--- config.mk ---
export PLATFORM = ihp-sg13g2
export DESIGN_NAME = bsg_downstream_in
export DESIGN_NICKNAME = d
export VERILOG_FILES = /design/src/rtl/bsg_link_pkg.sv /design/src/rtl/bsg_downstream_fifo.sv /design/src/rtl/bsg_downstream_in.sv
export SDC_FILE = /design/constraint.sdc
export NUM_CORES = 1
export LEC_CHECK = 0
export BUFFER_PORTS_ARGS = -buffer_cell sg13g2_buf_2
export CORE_UTILIZATION = 58
export CTS_CLUSTER_DIAMETER = 100
export DETAILED_ROUTE_END_ITERATION = 16
export GPL_ROUTABILITY_DRIVEN = 0
export GPL_TIMING_DRIVEN = 0
export HOLD_SLACK_MARGIN = 0.12
export PLACE_DENSITY = 0.81
export REMOVE_ABC_BUFFERS = 1
export SYNTH_ARGS = -nofsm -noshare
export SYNTH_HDL_FRONTEND = slang
export SYNTH_SLANG_ARGS = --single-unit
--- constraint.sdc ---
create_clock -name clk -period 1.6 [get_ports clk]
set_input_delay 0.24 -clock clk [delete_from_list [all_inputs] [get_ports clk]]
set_output_delay 0.24 -clock clk [all_outputs]
set_load 0.1 [all_outputs]
--- src/rtl/bsg_link_pkg.sv ---
// Shared link definitions: beats per word, byte-lane map and word type.
package bsg_link_pkg;

  localparam int BEATS_PER_WORD = 4;

  // Indexed by beat number; entry is the destination byte lane for each channel.
  localparam logic [3:0][2:0] LANE_CH0 = {3'd5, 3'd4, 3'd1, 3'd0};
  localparam logic [3:0][2:0] LANE_CH1 = {3'd7, 3'd6, 3'd3, 3'd2};

  typedef logic [63:0] link_word_t;

endpackage

--- src/rtl/bsg_downstream_fifo.sv ---
// Word FIFO between link assembly and core; data output reads 0 when empty.
module bsg_downstream_fifo #(
  parameter int DEPTH = 2,
  parameter int WIDTH = 64
) (
  input  logic             clk,
  input  logic             rst,
  input  logic             push_i,
  input  logic [WIDTH-1:0] data_i,
  output logic             ready_o,
  input  logic             pop_i,
  output logic             valid_o,
  output logic [WIDTH-1:0] data_o
);

  localparam int PTR_W = (DEPTH > 1) ? $clog2(DEPTH) : 1;
  localparam int CNT_W = $clog2(DEPTH + 1);

  logic [WIDTH-1:0] mem_q [DEPTH];
  logic [PTR_W-1:0] wr_q, wr_d, rd_q, rd_d;
  logic [CNT_W-1:0] cnt_q, cnt_d;
  logic             do_push, do_pop;

  function automatic logic [PTR_W-1:0] ptr_inc(input logic [PTR_W-1:0] p);
    return (p == PTR_W'(DEPTH - 1)) ? '0 : p + PTR_W'(1);
  endfunction

  assign ready_o = (cnt_q != CNT_W'(DEPTH));
  assign valid_o = (cnt_q != '0);
  assign do_push = push_i & ready_o;
  assign do_pop  = pop_i & valid_o;
  assign data_o  = valid_o ? mem_q[rd_q] : '0;

  always_comb begin
    wr_d  = do_push ? ptr_inc(wr_q) : wr_q;
    rd_d  = do_pop ? ptr_inc(rd_q) : rd_q;
    cnt_d = cnt_q;
    if (do_push && !do_pop)      cnt_d = cnt_q + CNT_W'(1);
    else if (!do_push && do_pop) cnt_d = cnt_q - CNT_W'(1);
  end

  always_ff @(posedge clk or posedge rst) begin
    if (rst) begin
      wr_q  <= '0;
      rd_q  <= '0;
      cnt_q <= '0;
    end else begin
      wr_q  <= wr_d;
      rd_q  <= rd_d;
      cnt_q <= cnt_d;
    end
  end

  always_ff @(posedge clk) begin
    if (do_push) mem_q[wr_q] <= data_i;
  end

endmodule

--- src/rtl/bsg_downstream_in.sv ---
// Link-to-core word assembler: four 2-byte beats form one 64-bit word.
// Optional link parity checking is built when BSG_DOWNSTREAM_IN_PARITY_EN is defined.
//
// beat | lanes filled (ch0, ch1)
// 0    | byte0, byte2
// 1    | byte1, byte3
// 2    | byte4, byte6
// 3    | byte5, byte7, word pushed
module bsg_downstream_in
  import bsg_link_pkg::*;
#(
  parameter int FIFO_DEPTH = 2
) (
  input  logic        clk,
  input  logic        rst,
  input  logic        io_valid_in,
  input  logic [7:0]  io_data_in_ch0,
  input  logic [7:0]  io_data_in_ch1,
  output logic        io_ready_out,
  output logic        core_valid_out,
  output logic [63:0] core_data_out,
  input  logic        core_ready_in
`ifdef BSG_DOWNSTREAM_IN_PARITY_EN
  ,input  logic [1:0] io_parity_in
  ,output logic       err_sticky
`endif
);

  logic [1:0] beat_q, beat_d;
  link_word_t word_q, word_d;
  logic       fifo_ready;
  logic       accept;
  logic       push;

  assign io_ready_out = fifo_ready;
  assign accept       = io_valid_in & fifo_ready;
  assign push         = accept && (beat_q == 2'(BEATS_PER_WORD - 1));

  // The completed word goes to the FIFO straight from word_d so it lands on the beat3 edge.
  always_comb begin
    beat_d = beat_q;
    word_d = word_q;
    if (accept) begin
      beat_d = beat_q + 2'd1;
      word_d[{LANE_CH0[beat_q], 3'b000} +: 8] = io_data_in_ch0;
      word_d[{LANE_CH1[beat_q], 3'b000} +: 8] = io_data_in_ch1;
    end
  end

  always_ff @(posedge clk or posedge rst) begin
    if (rst) begin
      beat_q <= '0;
      word_q <= '0;
    end else begin
      beat_q <= beat_d;
      word_q <= word_d;
    end
  end

  bsg_downstream_fifo #(
    .DEPTH(FIFO_DEPTH),
    .WIDTH(64)
  ) u_fifo (
    .clk    (clk),
    .rst    (rst),
    .push_i (push),
    .data_i (word_d),
    .ready_o(fifo_ready),
    .pop_i  (core_ready_in),
    .valid_o(core_valid_out),
    .data_o (core_data_out)
  );

`ifdef BSG_DOWNSTREAM_IN_PARITY_EN
  logic err_q;
  logic par_bad;

  // Odd parity: data plus parity bit must hold an odd number of ones.
  assign par_bad = ~(^{io_data_in_ch0, io_parity_in[0]}) |
                   ~(^{io_data_in_ch1, io_parity_in[1]});

  always_ff @(posedge clk or posedge rst) begin
    if (rst)                    err_q <= 1'b0;
    else if (accept && par_bad) err_q <= 1'b1;
  end

  assign err_sticky = err_q;
`endif

endmodule

## Yosys cells after proc, flatten, opt, wreduce, memory -nomap -nowiden

Memory sizes are Yosys's and may differ from the RTL's.
Index checks and enable logic that the tools add are counted.

- Multipliers: 0
- $add $sub $neg: 7
- Shift operators: 4
- Reduce and logical (&&, ||, !) cells: 7
- Order comparisons: 1
- Div/mod/pow operators: 0
- Equal/unequal tests: 2
- Muxes and demuxes: 14
- Bitwise operators: 3

Operator list:

| kind | count |
|---|---|
| $bwmux W64 | 2 |
| $mux W64 | 2 |
| $shift A8 B8 Y64 const A | 2 |
| $shiftx A8 B8 Y64 | 2 |
| $neg A6 Y8 | 2 |
| $bmux W3 S2 | 2 |
| $mux W3 | 2 |
| $add A2 B1 Y2 const B | 2 |
| $mux W1 | 4 |
| $mux W2 | 2 |
| $reduce_bool A2 Y1 | 2 |
| $and A1 B1 Y1 | 3 |
| $logic_and A1 B1 Y1 | 3 |
| $lt A2 B3 Y1 const B | 1 |
| $add A1 B1 Y1 const B | 2 |
| $eq A2 B2 Y1 const B | 1 |
| $logic_not A1 Y1 | 2 |
| $ne A2 B2 Y1 const B | 1 |
| $sub A2 B1 Y2 const B | 1 |

- Logic and storage cells: 44
- ROM bits: 0
- Memory bits (writable): 128
- Memories: 1
- Input bits: 20
- Bits in latches: 0
- Bits in registers: 70

Memory list:

| name | words | bits a word | rd ports | clocked after Yosys merged registers in | write ports | line | source |
|---|---|---|---|---|---|---|---|
| u_fifo.mem_q | 2 | 64 | 1 | 0 | 1 | bsg_downstream_fifo.sv:19 | `logic [WIDTH-1:0] mem_q [DEPTH];` |

## Logic depth before layout (Yosys ltp)

Gate-level depths: netlist of run 1.

- Depth in word-level cells: 8
- Gate-level depth with buffers: 7

## Hierarchy

A second synthesis of run 1 with hierarchy kept.

- Cell total of the unflattened synthesis: 659
- Area total of the unflattened synthesis: 16133.6 sq um

By module, submodules not included:

| module | instances | cells an instance | area an instance (sq um) |
|---|---|---|---|
| bsg_downstream_fifo | 1 | 513 | 11508.7 |
| bsg_downstream_in | 1 | 146 | 4624.9 |

## Worst setup path before layout of run 1

No wires, ideal clock.

- Path kind: register to output
- Start point: reg u_fifo.rd_q
- End point: out core_data_out[54]
- Path buffers: 3
- Required time: 1360 ps
- Slack: 137 ps
- Arrival: 1223 ps
- Stages on the path, launching flop included: 6
- Cell sequence: dfrbpq_1 buf_1 buf_1 buf_1 nand2_1 a21oi_1

- Longest elaborated chain between the ends: 2

Ends and longest elaborated chain:

| element | line | source |
|---|---|---|
| start: declaration | bsg_downstream_fifo.sv:20 | `logic [PTR_W-1:0] wr_q, wr_d, rd_q, rd_d;` |
| start signal: assignment | bsg_downstream_fifo.sv:49 | `rd_q <= rd_d;` |
| $mem_v2 Z2 W64 | - |  |
| $mux W64 | bsg_downstream_fifo.sv:32 | `assign data_o = valid_o ? mem_q[rd_q] : '0;` |
| end: declaration | bsg_downstream_in.sv:21 | `output logic [63:0] core_data_out,` |

Every way passes these cells.

## Worst setup path after layout of run 1

- Start point: reg u_fifo.rd_q
- End point: out core_data_out[30]

The elaborated chain is that of the path after synthesis.

==> results of run 1 <==
==> registers in the layout, summed over array words and instances, names as in the netlist <==
name          flops
word_q           48
u_fifo.mem_q    128
u_fifo.rd_q       1
u_fifo.cnt_q      2
u_fifo.wr_q       1
beat_q            2
==> worst min path at each step <==
stage | from | end | slack, ns | cells after the start
after floorplan | u_fifo.mem_q[1][10] | u_fifo.mem_q[1][10] | 0.30 | 1
after global routing | io_valid_in | beat_q[0] | 0.15 | 4
after CTS | io_valid_in | beat_q[0] | 0.14 | 4
after global placement | u_fifo.mem_q[1][14] | u_fifo.mem_q[1][14] | 0.31 | 1
final | io_valid_in | beat_q[0] | 0.16 | 4
after detailed placement | u_fifo.mem_q[0][41] | u_fifo.mem_q[0][41] | 0.31 | 1
==> cell usage after synthesis <==
master | number | area [µm²]
a21oi_1 | 65 | 590
a221oi_1 | 1 | 14.5
buf_1 | 22 | 160
buf_16 | 7 | 318
buf_2 | 2 | 18.1
buf_4 | 4 | 58.1
buf_8 | 10 | 236
dfrbpq_1 | 182 | 8920
inv_1 | 7 | 38.1
mux2_1 | 172 | 3120
mux2_2 | 4 | 79.8
nand2_1 | 67 | 486
nand2b_1 | 65 | 590
nand3_1 | 1 | 9.07
nand4_1 | 1 | 10.9
nor2_1 | 3 | 21.8
nor2b_1 | 3 | 27.2
nor3_1 | 1 | 9.07
nor3_2 | 1 | 16.3
nor4_1 | 2 | 21.8
o21ai_1 | 1 | 9.07
or3_2 | 1 | 14.5
tiehi | 1 | 7.26
xnor2_1 | 4 | 58.1
==> through the flow <==
stage	power, W	hold WS (ns)
2_1_floorplan	0.0152	0.299
3_3_place_gp	0.0157	0.309
3_5_place_dp	0.0166	0.310
4_1_cts	0.0218	0.144
5_1_grt	0.0229	0.153
6_report	0.0221	0.164
==> metal layers <==
metal,vias up,wire length (µm)
Metal5,-,0
Metal4,0,658
Metal3,89,11100
Metal2,2529,15600
Metal1,2777,-
==> worst max-delay path, cell delays in order (launching register included) <==
cell	delay (ns)
dfrbpq_2	0.21
buf_8	0.09
buf_2	0.11
buf_1	0.11
nand2b_1	0.10
a21oi_1	0.11
buf_4	0.20
==> what timing repair did <==
action                                  in CTS  in global routing
endpoints found under the hold margin       83                  0
pin swaps                                    0                  1
setup buffers                                0                  3
gates resized for setup                    119                 37
hold buffers                                17                  0
endpoints found under the setup margin      96                112
==> power by group through the flow <==
stage	clock network (W)	registers, W	logic, W
after floorplan	0	0.00998	0.00519
final	0.00442	0.0102	0.00750
after detailed placement	0	0.0102	0.00646
after global routing	0.00463	0.0103	0.00792
after CTS	0.00444	0.0101	0.00720
after global placement	0	0.0102	0.00550
==> area by class of cell <==
type | count | area (µm²)
clock inverters | 10 | 54.4
clock buffers | 49 | 1500
multi-input cells | 392 | 5150
flip-flops and latches | 182 | 8920
tie cells | 128 | 929
repair buffers | 171 | 2340
inverters | 7 | 38.1
fillers | 920 | 5760
==> kinds of logic (layout without fill, tap and decap cells) <==
logic type                count (synthesis)  after routing  synth area share, %
DFF                                     182            182                 60.1
xor gates and xnor gates                  4              4                0.392
muxes                                   176            176                 21.6
other                                     1            128               0.0489
AOI/OAI and AO/OA                        67             67                 4.14
buffers and inverters                    52            237                 5.58
and+or+nand+nor                         145            145                 8.14
==> flow_summary_export.csv, run 1 <==
group,metric,value,unit
timing,max_freq,652,MHz
worst_hold_path,hp-class,"in -> reg",
timing,skew,0.00437,ns
final_layout,post-route-cell-area,0.0189,mm²
floorplanning,std_cell_rows,41,
setup_path,start_kind,"flop",
synth,syn_avg_cell_area,23.7,µm²
placement,placed_area,0.0162,mm²
grt,grt_usage,9.48,%
final_layout,fin_util,76.7,%
routing,drt-initial-drc-count,296,
setup_path,crit_start,"u_fifo.rd_q",
final_layout,mostFrequentLayoutCell,"dfrbpq_1",
setup_path,arrival,1.29,ns
timing,fin_tns_setup,0,ns
power_and_ir_drop,swShare,30.0,%
power_and_ir_drop,pwr_density_cell,1170,mW/mm²
timing,drv_fanout,1,
timing,setup_viol,0,
grt,grt_overflow,0,
power_and_ir_drop,power.static_leakage,541,nW
grt,use_metal2,25.1,%
synth,synth_cell_types,24,
timing,slew_headroom,87.3,%
final_layout,final_cell_count_no_fill,939,
grt,grt_busiest_layer,"Metal2",
power_and_ir_drop,ir_worst_vdd,10.2,mV
clock_tree,ctsLongestPathBuffers,3,
placement,dpl.hpwl,19.2,mm
placement,place_ws,-0.379,ns
final_layout,drive_above_1_share,20.4,%
synth,synth_seq_cells,182,
synth,synth_area,0.0148,mm²
setup_path,cp.required,1.36,ns
grt,grt_first_pass_wirelength,41.9,mm
placement,dp_cells,861,
routing,ant_nets,0,
setup_path,rrSetupSlack,0.08,ns
final_layout,n_antenna_cell,0,
power_and_ir_drop,p_sw,0.00661,W
routing,post_drt_wl_per_cell,29.2,µm
timing,fin_ws,0.0663,ns
routing,drt-total-wl,27.4,mm
clock_tree,cts_tree,"done",
setup_path,crit-reg2reg-launch,"u_fifo.cnt_q[1]",
routing,dr.pass1.iters,4,
clock_tree,clockRootBuffer,"buf_8",
setup_path,reg2reg_to,"word_q[5]",
floorplanning,core_area,0.0247,mm²
flow_run,maxCapViolCount,0,
power_and_ir_drop,pwr-share-clk,20.0,%
timing,fin_crit,1.53,ns
power_and_ir_drop,pwr-share-comb,34.0,%
synth,syn_inst,627,
clock_tree,clock_sinks,182,
synth,yosysWarnings,1,
timing,finalCritPeriodShare,95.9,%
setup_path,critical_path_class,"reg -> out",
routing,remaining_drc_errors,0,
clock_tree,htreeDepth,5,
grt,antenna_found_initial,0,
setup_path,rr_worst_depth,6,
power_and_ir_drop,p_int,0.0155,W
routing,viasPerCell,5.75,
floorplanning,die_x,195,µm
floorplanning,die-height,195,µm
status,failed_checks,"max-fanout violations",
placement,port_buffers,85,
timing,drv_slew,0,
final_layout,synthToLayoutAreaGrowth,27.7,%
grt,use_metal4,0.127,%
routing,vias,5395,
setup_path,endpoint_kind,"primary output",
timing,tightestPinTransition,0.318,ns
setup_path,cp_max_fo,5,
floorplanning,io_pins,86,
floorplanning,tap_cells,0,
floorplanning,die-area,0.0380,mm²
status,status,"finished with violations",
timing,hold_viol,0,
power_and_ir_drop,p_seq_share,46.0,%
grt,grt_pass1_vias,5827,
clock_tree,clk_pin_slew,0.03,ns
grt,grt_max_degree,17,
clock_tree,numCtsBuffers,49,
final_layout,nets,951,
synth,synth_seq_area_share,60.1,%
grt,grt_util_metal3,13.9,%
final_layout,final_cell_mix,"179 x dfrbpq_1, 172 x mux2_1, 128 x tiehi",
setup_path,endpoint,"core_data_out[30]",
floorplanning,initial_utilization,60.0,%
clock_tree,clock_latency,0.37,ns
(Power assumes the default switching activity.)
==> run 2: changes to the inputs <==
--- a/config.mk
+++ b/config.mk
@@ -8,2 +8,3 @@
 export BUFFER_PORTS_ARGS = -buffer_cell sg13g2_buf_2
+export CORE_MARGIN = 20
 export CORE_UTILIZATION = 58
==> constraint.sdc (replaced) <==
create_clock -name clk -period 1.6 [get_ports clk]
set_input_delay 0.16 -clock clk [delete_from_list [all_inputs] [get_ports clk]]
set_output_delay 0.16 -clock clk [all_outputs]
set_load 0.1 [all_outputs]
==> run 2 against run 1 <==
Effect of this change:
- the run still ends with max-fanout violations unresolved
- worst hold slack gained 0.15 ns
- final cell count grew 0.32%
- fmax shrank 1.7%
- first-iteration DRC count shrank 27%
- via count shrank 0.32%
- non-clock buffer count grew 3
- sequential share of layout area grew 0.42 points
- register-to-register slack is essentially flat
- sequential power is essentially flat
- die area grew 5.2%
- clock-buffer cell count is the same
- critical path type unchanged
- largest power group unchanged
- highest routed layer unchanged
==> flow_summary_export.csv, run 2 (synthesized netlist as in run 1, its figures left out) <==
group,metric,value,unit
routing,dr.pass1.iters,4,
worst_hold_path,hold_end,"u_fifo.mem_q[0][21]",
timing,hold_ws,0.315,ns
routing,maxUsedRoutingLayer,"Metal4",
setup_path,crit-reg2reg-launch,"u_fifo.cnt_q[1]",
final_layout,top_register,"u_fifo.mem_q",
clock_tree,ctsLongestPathBuffers,3,
placement,place_ws,-0.333,ns
timing,finalCritPeriodShare,97.6,%
routing,metal4_length,378,µm
setup_path,critical_path_class,"reg -> out",
power_and_ir_drop,p_seq_share,46.6,%
grt,grt_max_degree,17,
power_and_ir_drop,swShare,30.2,%
routing,viasPerCell,5.71,
timing,max_freq,641,MHz
setup_path,cp.required,1.44,ns
clock_tree,clk_pin_slew,0.03,ns
timing,skew,0.00626,ns
clock_tree,cts_tree,"done",
final_layout,reg.largest.list,"u_fifo.mem_q: 128 flops, word_q: 48 flops",
worst_hold_path,hp-start,"u_fifo.mem_q[0][21]",
timing,drv_slew,0,
floorplanning,std_cell_rows,41,
timing,slew_headroom,82.1,%
routing,vias,5378,
status,failed_checks,"max-fanout violations",
setup_path,reg2reg_to,"word_q[49]",
worst_hold_path,min_path_cells,1,
floorplanning,initial_utilization,60.0,%
final_layout,final_cell_mix,"181 x dfrbpq_1, 172 x mux2_1, 128 x tiehi",
setup_path,rrSetupSlack,0.08,ns
power_and_ir_drop,power.static_leakage,539,nW
clock_tree,clock_sinks,182,
power_and_ir_drop,pwr_density_cell,1160,mW/mm²
routing,drt-metal2-wl,16.0,mm
setup_path,rr_worst_depth,7,
timing,fin_crit,1.56,ns
power_and_ir_drop,ir_worst_vdd,11.3,mV
flow_run,maxCapViolCount,0,
power_and_ir_drop,p_int,0.0152,W
timing,setup_viol,0,
clock_tree,numCtsBuffers,49,
final_layout,synthToLayoutAreaGrowth,26.5,%
final_layout,mostFrequentLayoutCell,"dfrbpq_1",
floorplanning,die-height,200,µm
final_layout,n_antenna_cell,0,
floorplanning,tap_cells,0,
final_layout,fin_util,76.0,%
grt,grt_first_pass_wirelength,42.2,mm
grt,grt_pass1_vias,5797,
timing,drv_fanout,1,
routing,post_drt_wl_per_cell,29.6,µm
placement,port_buffers,85,
power_and_ir_drop,pwr-share-comb,33.0,%
power_and_ir_drop,pwr-share-clk,20.4,%
timing,tightestPinTransition,0.449,ns
routing,drt-total-wl,27.9,mm
power_and_ir_drop,p_sw,0.00659,W
timing,fin_ws,0.0391,ns
status,status,"finished with violations",
placement,dpl.hpwl,19.6,mm
final_layout,nets,954,
floorplanning,io_pins,86,
worst_hold_path,hp-class,"reg -> reg",
setup_path,start_kind,"flop",
setup_path,arrival,1.40,ns
floorplanning,core_area,0.0247,mm²
final_layout,drive_above_1_share,20.1,%
final_layout,largest_reg_flops,128,
floorplanning,die-area,0.0400,mm²
routing,drt-initial-drc-count,217,
setup_path,cp_max_fo,8,
setup_path,endpoint_kind,"primary output",
clock_tree,clockRootBuffer,"buf_8",
routing,ant_nets,0,
routing,remaining_drc_errors,0,
clock_tree,htreeDepth,5,
floorplanning,die_x,200,µm
timing,hold_viol,0,
grt,grt_overflow,0,
grt,grt_usage,9.31,%
routing,wl_metal3,11.5,mm
grt,antenna_found_initial,0,
clock_tree,clock_latency,0.37,ns
## run 2: cell count changes in the layout (fill, tap and decap cells not counted), moves of 2 or more
cell and delta:
buf_4 +2, a21oi_1 +5, buf_1 -2, dfrbpq_2 -2
dfrbpq_1 +2, a21oi_2 -5, buf_2 +15, buf_8 -13
## run 2: power by group through the flow
stage               Combinational, W  Clock (W)  Sequential [W]
detailed placement           0.00650          0          0.0102
CTS                          0.00689    0.00447          0.0101
global placement             0.00552          0          0.0102
finish                       0.00719    0.00446          0.0102
global route                 0.00762    0.00469          0.0103
floorplan                    0.00519          0         0.00998
## run 2: timing repair
| item | CTS | global route |
|---|---|---|
| pin swaps | 2 | 0 |
| endpoints found under the hold margin | 85 | 0 |
| hold buffers | 18 | 0 |
| setup buffers | 2 | 0 |
| endpoints found under the setup margin | 140 | 132 |
| gates resized for setup | 78 | 53 |
## run 2: worst max-delay path, stage by stage, from the launching register on
cell      delay (ns)
dfrbpq_1        0.23
nor2_1          0.06
buf_2           0.12
buf_2           0.15
buf_2           0.16
a21oi_1         0.12
buf_4           0.20
## run 2: final cells by class
class | instances | area, µm²
Timing Repair Buffer | 174 | 2200
Fill cell | 940 | 5930
Clock inverter | 10 | 54.4
Tie cell | 128 | 929
Multi-Input combinational cell | 392 | 5120
Sequential cell | 182 | 8920
Clock buffer | 49 | 1500
Inverter | 7 | 38.1
## run 2: worst max path at each step
stage | start | end | slack, ns | cells past startpoint
3_5_place_dp | u_fifo.cnt_q[1] | u_fifo.mem_q[1][16] | -0.33 | 8
3_3_place_gp | io_valid_in | u_fifo.mem_q[0][61] | -1.84 | 4
4_1_cts | u_fifo.cnt_q[1] | core_data_out[35] | 0.001 | 6
5_1_grt | u_fifo.cnt_q[0] | core_data_out[28] | -0.02 | 6
2_1_floorplan | u_fifo.cnt_q[0] | u_fifo.rd_q | -1.02 | 4
6_report | u_fifo.cnt_q[0] | core_data_out[28] | 0.04 | 6
## run 2: routing by layer
metal	vias up	GRT usage, %
Metal5	-	0
Metal3	61	14.0
Metal4	0	0
Metal1	2799	-
Metal2	2518	24.4
## run 2: metrics by stage
stage | power, W | instance area, µm² | cells | TNS [ns]
6_report | 0.0218 | 18800 | 942 | 0
5_1_grt | 0.0226 | 18800 | 942 | -0.0499
4_1_cts | 0.0215 | 18400 | 943 | 0
3_5_place_dp | 0.0167 | 16200 | 865 | -11.05
3_3_place_gp | 0.0157 | 15700 | 794 | -298.37
2_1_floorplan | 0.0152 | 15000 | 709 | -110.52
==> run 3: changes to the inputs <==
Settings changed: PLACE_DENSITY 0.81 to 0.8, SYNTH_HIERARCHICAL from default to 1.
==> run 3 against run 2 <==
Effect of this change:
- the run ends with max-fanout violations, negative setup slack unresolved
- final cell count rose by 5.3%
- largest power group unchanged
- design area rose by 8.4%
- flip-flop and latch count rose by 16
- clock skew barely moved
- die area rose by 7.0%
- worst setup slack got worse by 0.054 ns
- highest routed layer unchanged
==> flow_summary_export.csv, run 3 <==
group,metric,value,unit
routing,dr.pass1.iters,5,
clock_tree,ctsLongestPathBuffers,3,
timing,drv_fanout,1,
synth,synthTopCellsByArea,"dfrbpq_1 60%, mux2_1 20%, buf_16 3.9%, a21oi_1 3.8%, nand2b_1 3.7%",
floorplanning,tap_cells,0,
setup_path,arrival,1.87,ns
synth,synth_seq_area_share,60.1,%
grt,antenna_found_initial,0,
synth,yosysWarnings,4,
grt,grt_first_pass_wirelength,47.2,mm
setup_path,cp_max_fo,8,
setup_path,rrSetupSlack,-0.01,ns
timing,drv_slew,0,
synth,ys.flop_type,"dfrbpq_1",
setup_path,endpoint_kind,"flop",
floorplanning,io_pins,86,
routing,vias,5879,
power_and_ir_drop,p_seq_share,47.2,%
final_layout,fin_util,75.1,%
floorplanning,std_cell_rows,43,
timing,hold_ws,0.315,ns
flow_run,maxCapViolCount,0,
power_and_ir_drop,pwr-share-clk,19.5,%
setup_path,endpoint,"u_fifo/mem_q[1][1]",
synth,synth_seq_cells,198,
floorplanning,die-area,0.0428,mm²
setup_path,critical_path_class,"reg -> reg",
routing,viasPerCell,5.93,
power_and_ir_drop,p_int,0.0164,W
timing,fin_tns_setup,-0.0775,ns
grt,grt_max_degree,17,
worst_hold_path,hp-class,"reg -> reg",
routing,post_drt_wl_per_cell,32.1,µm
final_layout,synthToLayoutAreaGrowth,26.0,%
status,status,"finished with violations",
setup_path,crit-reg2reg-launch,"u_fifo/cnt_q[0]",
timing,tightestPinTransition,0.359,ns
synth,syn_inst,659,
synth,synth_top_area_cell,"dfrbpq_1",
setup_path,rr_worst_depth,11,
final_layout,final_cell_mix,"195 x dfrbpq_1, 176 x mux2_1, 128 x tiehi",
timing,max_freq,619,MHz
synth,synth.most_common_cell,"dfrbpq_1",
power_and_ir_drop,p_sw,0.00664,W
power_and_ir_drop,pwr-share-comb,33.3,%
grt,grt_usage,9.91,%
floorplanning,die-height,207,µm
timing,setup_viol,13,
clock_tree,clock_sinks,198,
setup_path,crit_start,"u_fifo/cnt_q[0]",
routing,ant_nets,0,
final_layout,nets,1008,
timing,fin_crit,1.61,ns
floorplanning,initial_utilization,59.6,%
synth,synth_cell_types,26,
timing,fin_ws,-0.0147,ns
setup_path,reg2reg_to,"u_fifo/mem_q[1][1]",
timing,skew,0.00587,ns
clock_tree,numCtsBuffers,49,
grt,grt_overflow,0,
timing,finalCritPeriodShare,101,%
clock_tree,htreeDepth,5,
setup_path,cp.required,1.85,ns
placement,port_buffers,85,
routing,drt-total-wl,31.9,mm
synth,syn_avg_cell_area,24.5,µm²
clock_tree,clockRootBuffer,"buf_8",
routing,remaining_drc_errors,0,
final_layout,drive_above_1_share,22.5,%
final_layout,post-route-cell-area,0.0203,mm²
final_layout,n_antenna_cell,0,
floorplanning,core_area,0.0271,mm²
final_layout,reg.largest.list,"u_fifo/mem_q: 128 flops, word_q: 64 flops",
clock_tree,cts_tree,"done",
final_layout,largest_reg_flops,128,
final_layout,mostFrequentLayoutCell,"dfrbpq_1",
status,failed_checks,"max-fanout violations, negative setup slack",
clock_tree,clock_latency,0.37,ns
routing,drt-initial-drc-count,279,
clock_tree,clk_pin_slew,0.03,ns
placement,dpl.hpwl,22.0,mm
placement,placed_area,0.0174,mm²
synth,synth_area,0.0161,mm²
timing,hold_viol,0,
floorplanning,die_x,207,µm
synth,yosysTopAreaCellShare,60.1,%
power_and_ir_drop,pwr_density_cell,1130,mW/mm²
setup_path,start_kind,"flop",
timing,slew_headroom,85.7,%
grt,grt_pass1_vias,6343,
synth,yosys-top-cells-count,"198 x dfrbpq_1, 176 x mux2_1, 67 x a21oi_1",
power_and_ir_drop,ir_worst_vdd,22.7,mV
power_and_ir_drop,power.static_leakage,621,nW
power_and_ir_drop,swShare,28.8,%
final_layout,fill_cells,983,
final_layout,top_register,"u_fifo/mem_q",
-- run 3: cell count changes in the layout (fill, tap and decap cells not counted), moves of 4 or more --
cell      delta
buf_4       +10
dfrbpq_1    +14
mux2_2      +12
inv_1        -7
buf_1        +6
mux2_1       +4
buf_8        +5
buf_16       +4
buf_2        -6
-- run 3: metrics by stage --
step,power (W),std cells,setup WS (ns)
6_report,0.0230,992,-0.0147
5_1_grt,0.0238,992,-0.0881
4_1_cts,0.0227,988,-0.0100
3_5_place_dp,0.0176,899,-1.54
3_3_place_gp,0.0169,828,-2.31
2_1_floorplan,0.0160,743,-1.11
-- run 3: worst min-delay path by stage --
stage	startpoint	endpoint	cells after the start
floorplan	u_fifo/wr_q	u_fifo/wr_q	1
global placement	u_fifo/wr_q	u_fifo/wr_q	1
detailed placement	u_fifo/wr_q	u_fifo/wr_q	1
CTS	u_fifo/wr_q	u_fifo/wr_q	1
global route	u_fifo/mem_q[1][13]	u_fifo/mem_q[1][13]	1
finish	u_fifo/mem_q[1][9]	u_fifo/mem_q[1][9]	1
-- run 3: power by group through the flow --
| stage | registers (W) | logic, W | clock network, W |
|---|---|---|---|
| 6_report | 0.0109 | 0.00767 | 0.00450 |
| 5_1_grt | 0.0110 | 0.00812 | 0.00471 |
| 4_1_cts | 0.0108 | 0.00737 | 0.00449 |
| 3_5_place_dp | 0.0109 | 0.00672 | 0 |
| 3_3_place_gp | 0.0109 | 0.00592 | 0 |
| 2_1_floorplan | 0.0107 | 0.00529 | 0 |
-- run 3: logic make-up (layout without fill, tap and decap cells) --
logic type             after synthesis  count (layout)  share of synthesized area, %
flip-flops                         198             198                          60.1
multiplexers                       192             192                          21.8
AND/OR/NAND/NOR                    148             148                          7.77
AO/OA/AOI/OAI                       68              68                          3.82
buffers and inverters               48             254                          6.11
XOR/XNOR                             4               4                         0.360
other                                1             128                        0.0450
-- run 3: timing repair --
| item | CTS | global route |
|---|---|---|
| hold buffers | 19 | 0 |
| gates resized for setup | 145 | 38 |
| pin swaps | 2 | 2 |
| hold endpoints to repair | 98 | 0 |
| endpoints found under the setup margin | 218 | 174 |
| setup buffers | 19 | 6 |
| gates cloned | 0 | 0 |
-- run 3: final cells by class --
cell class              count  area [µm²]  share of cell area, %
clock buffers              49        1500                   7.40
clock inverters             6        32.7                  0.161
inverters                   5        32.7                  0.161
multi-input cells         412        5480                   27.0
flip-flops and latches    198        9710                   47.7
tie cells                 128         929                   4.57
repair buffers            194        2650                   13.0
-- run 3: worst max-delay path: stages, from the launching register on --
cell      delay (ns)
dfrbpq_2        0.20
nand2b_2        0.11
nand4_1         0.15
buf_2           0.13
buf_8           0.08
buf_8           0.10
inv_4           0.05
and3_2          0.18
buf_8           0.11
buf_8           0.09
buf_8           0.09
mux2_2          0.18
-- run 3: routing by layer --
layer   wire (µm)  global-route usage, %  part of all wire (%)
Metal2      18200                   26.8                    57
Metal5          0                      0                     0
Metal4       1010                  0.178                   3.2
Metal3      12700                   14.2                    40
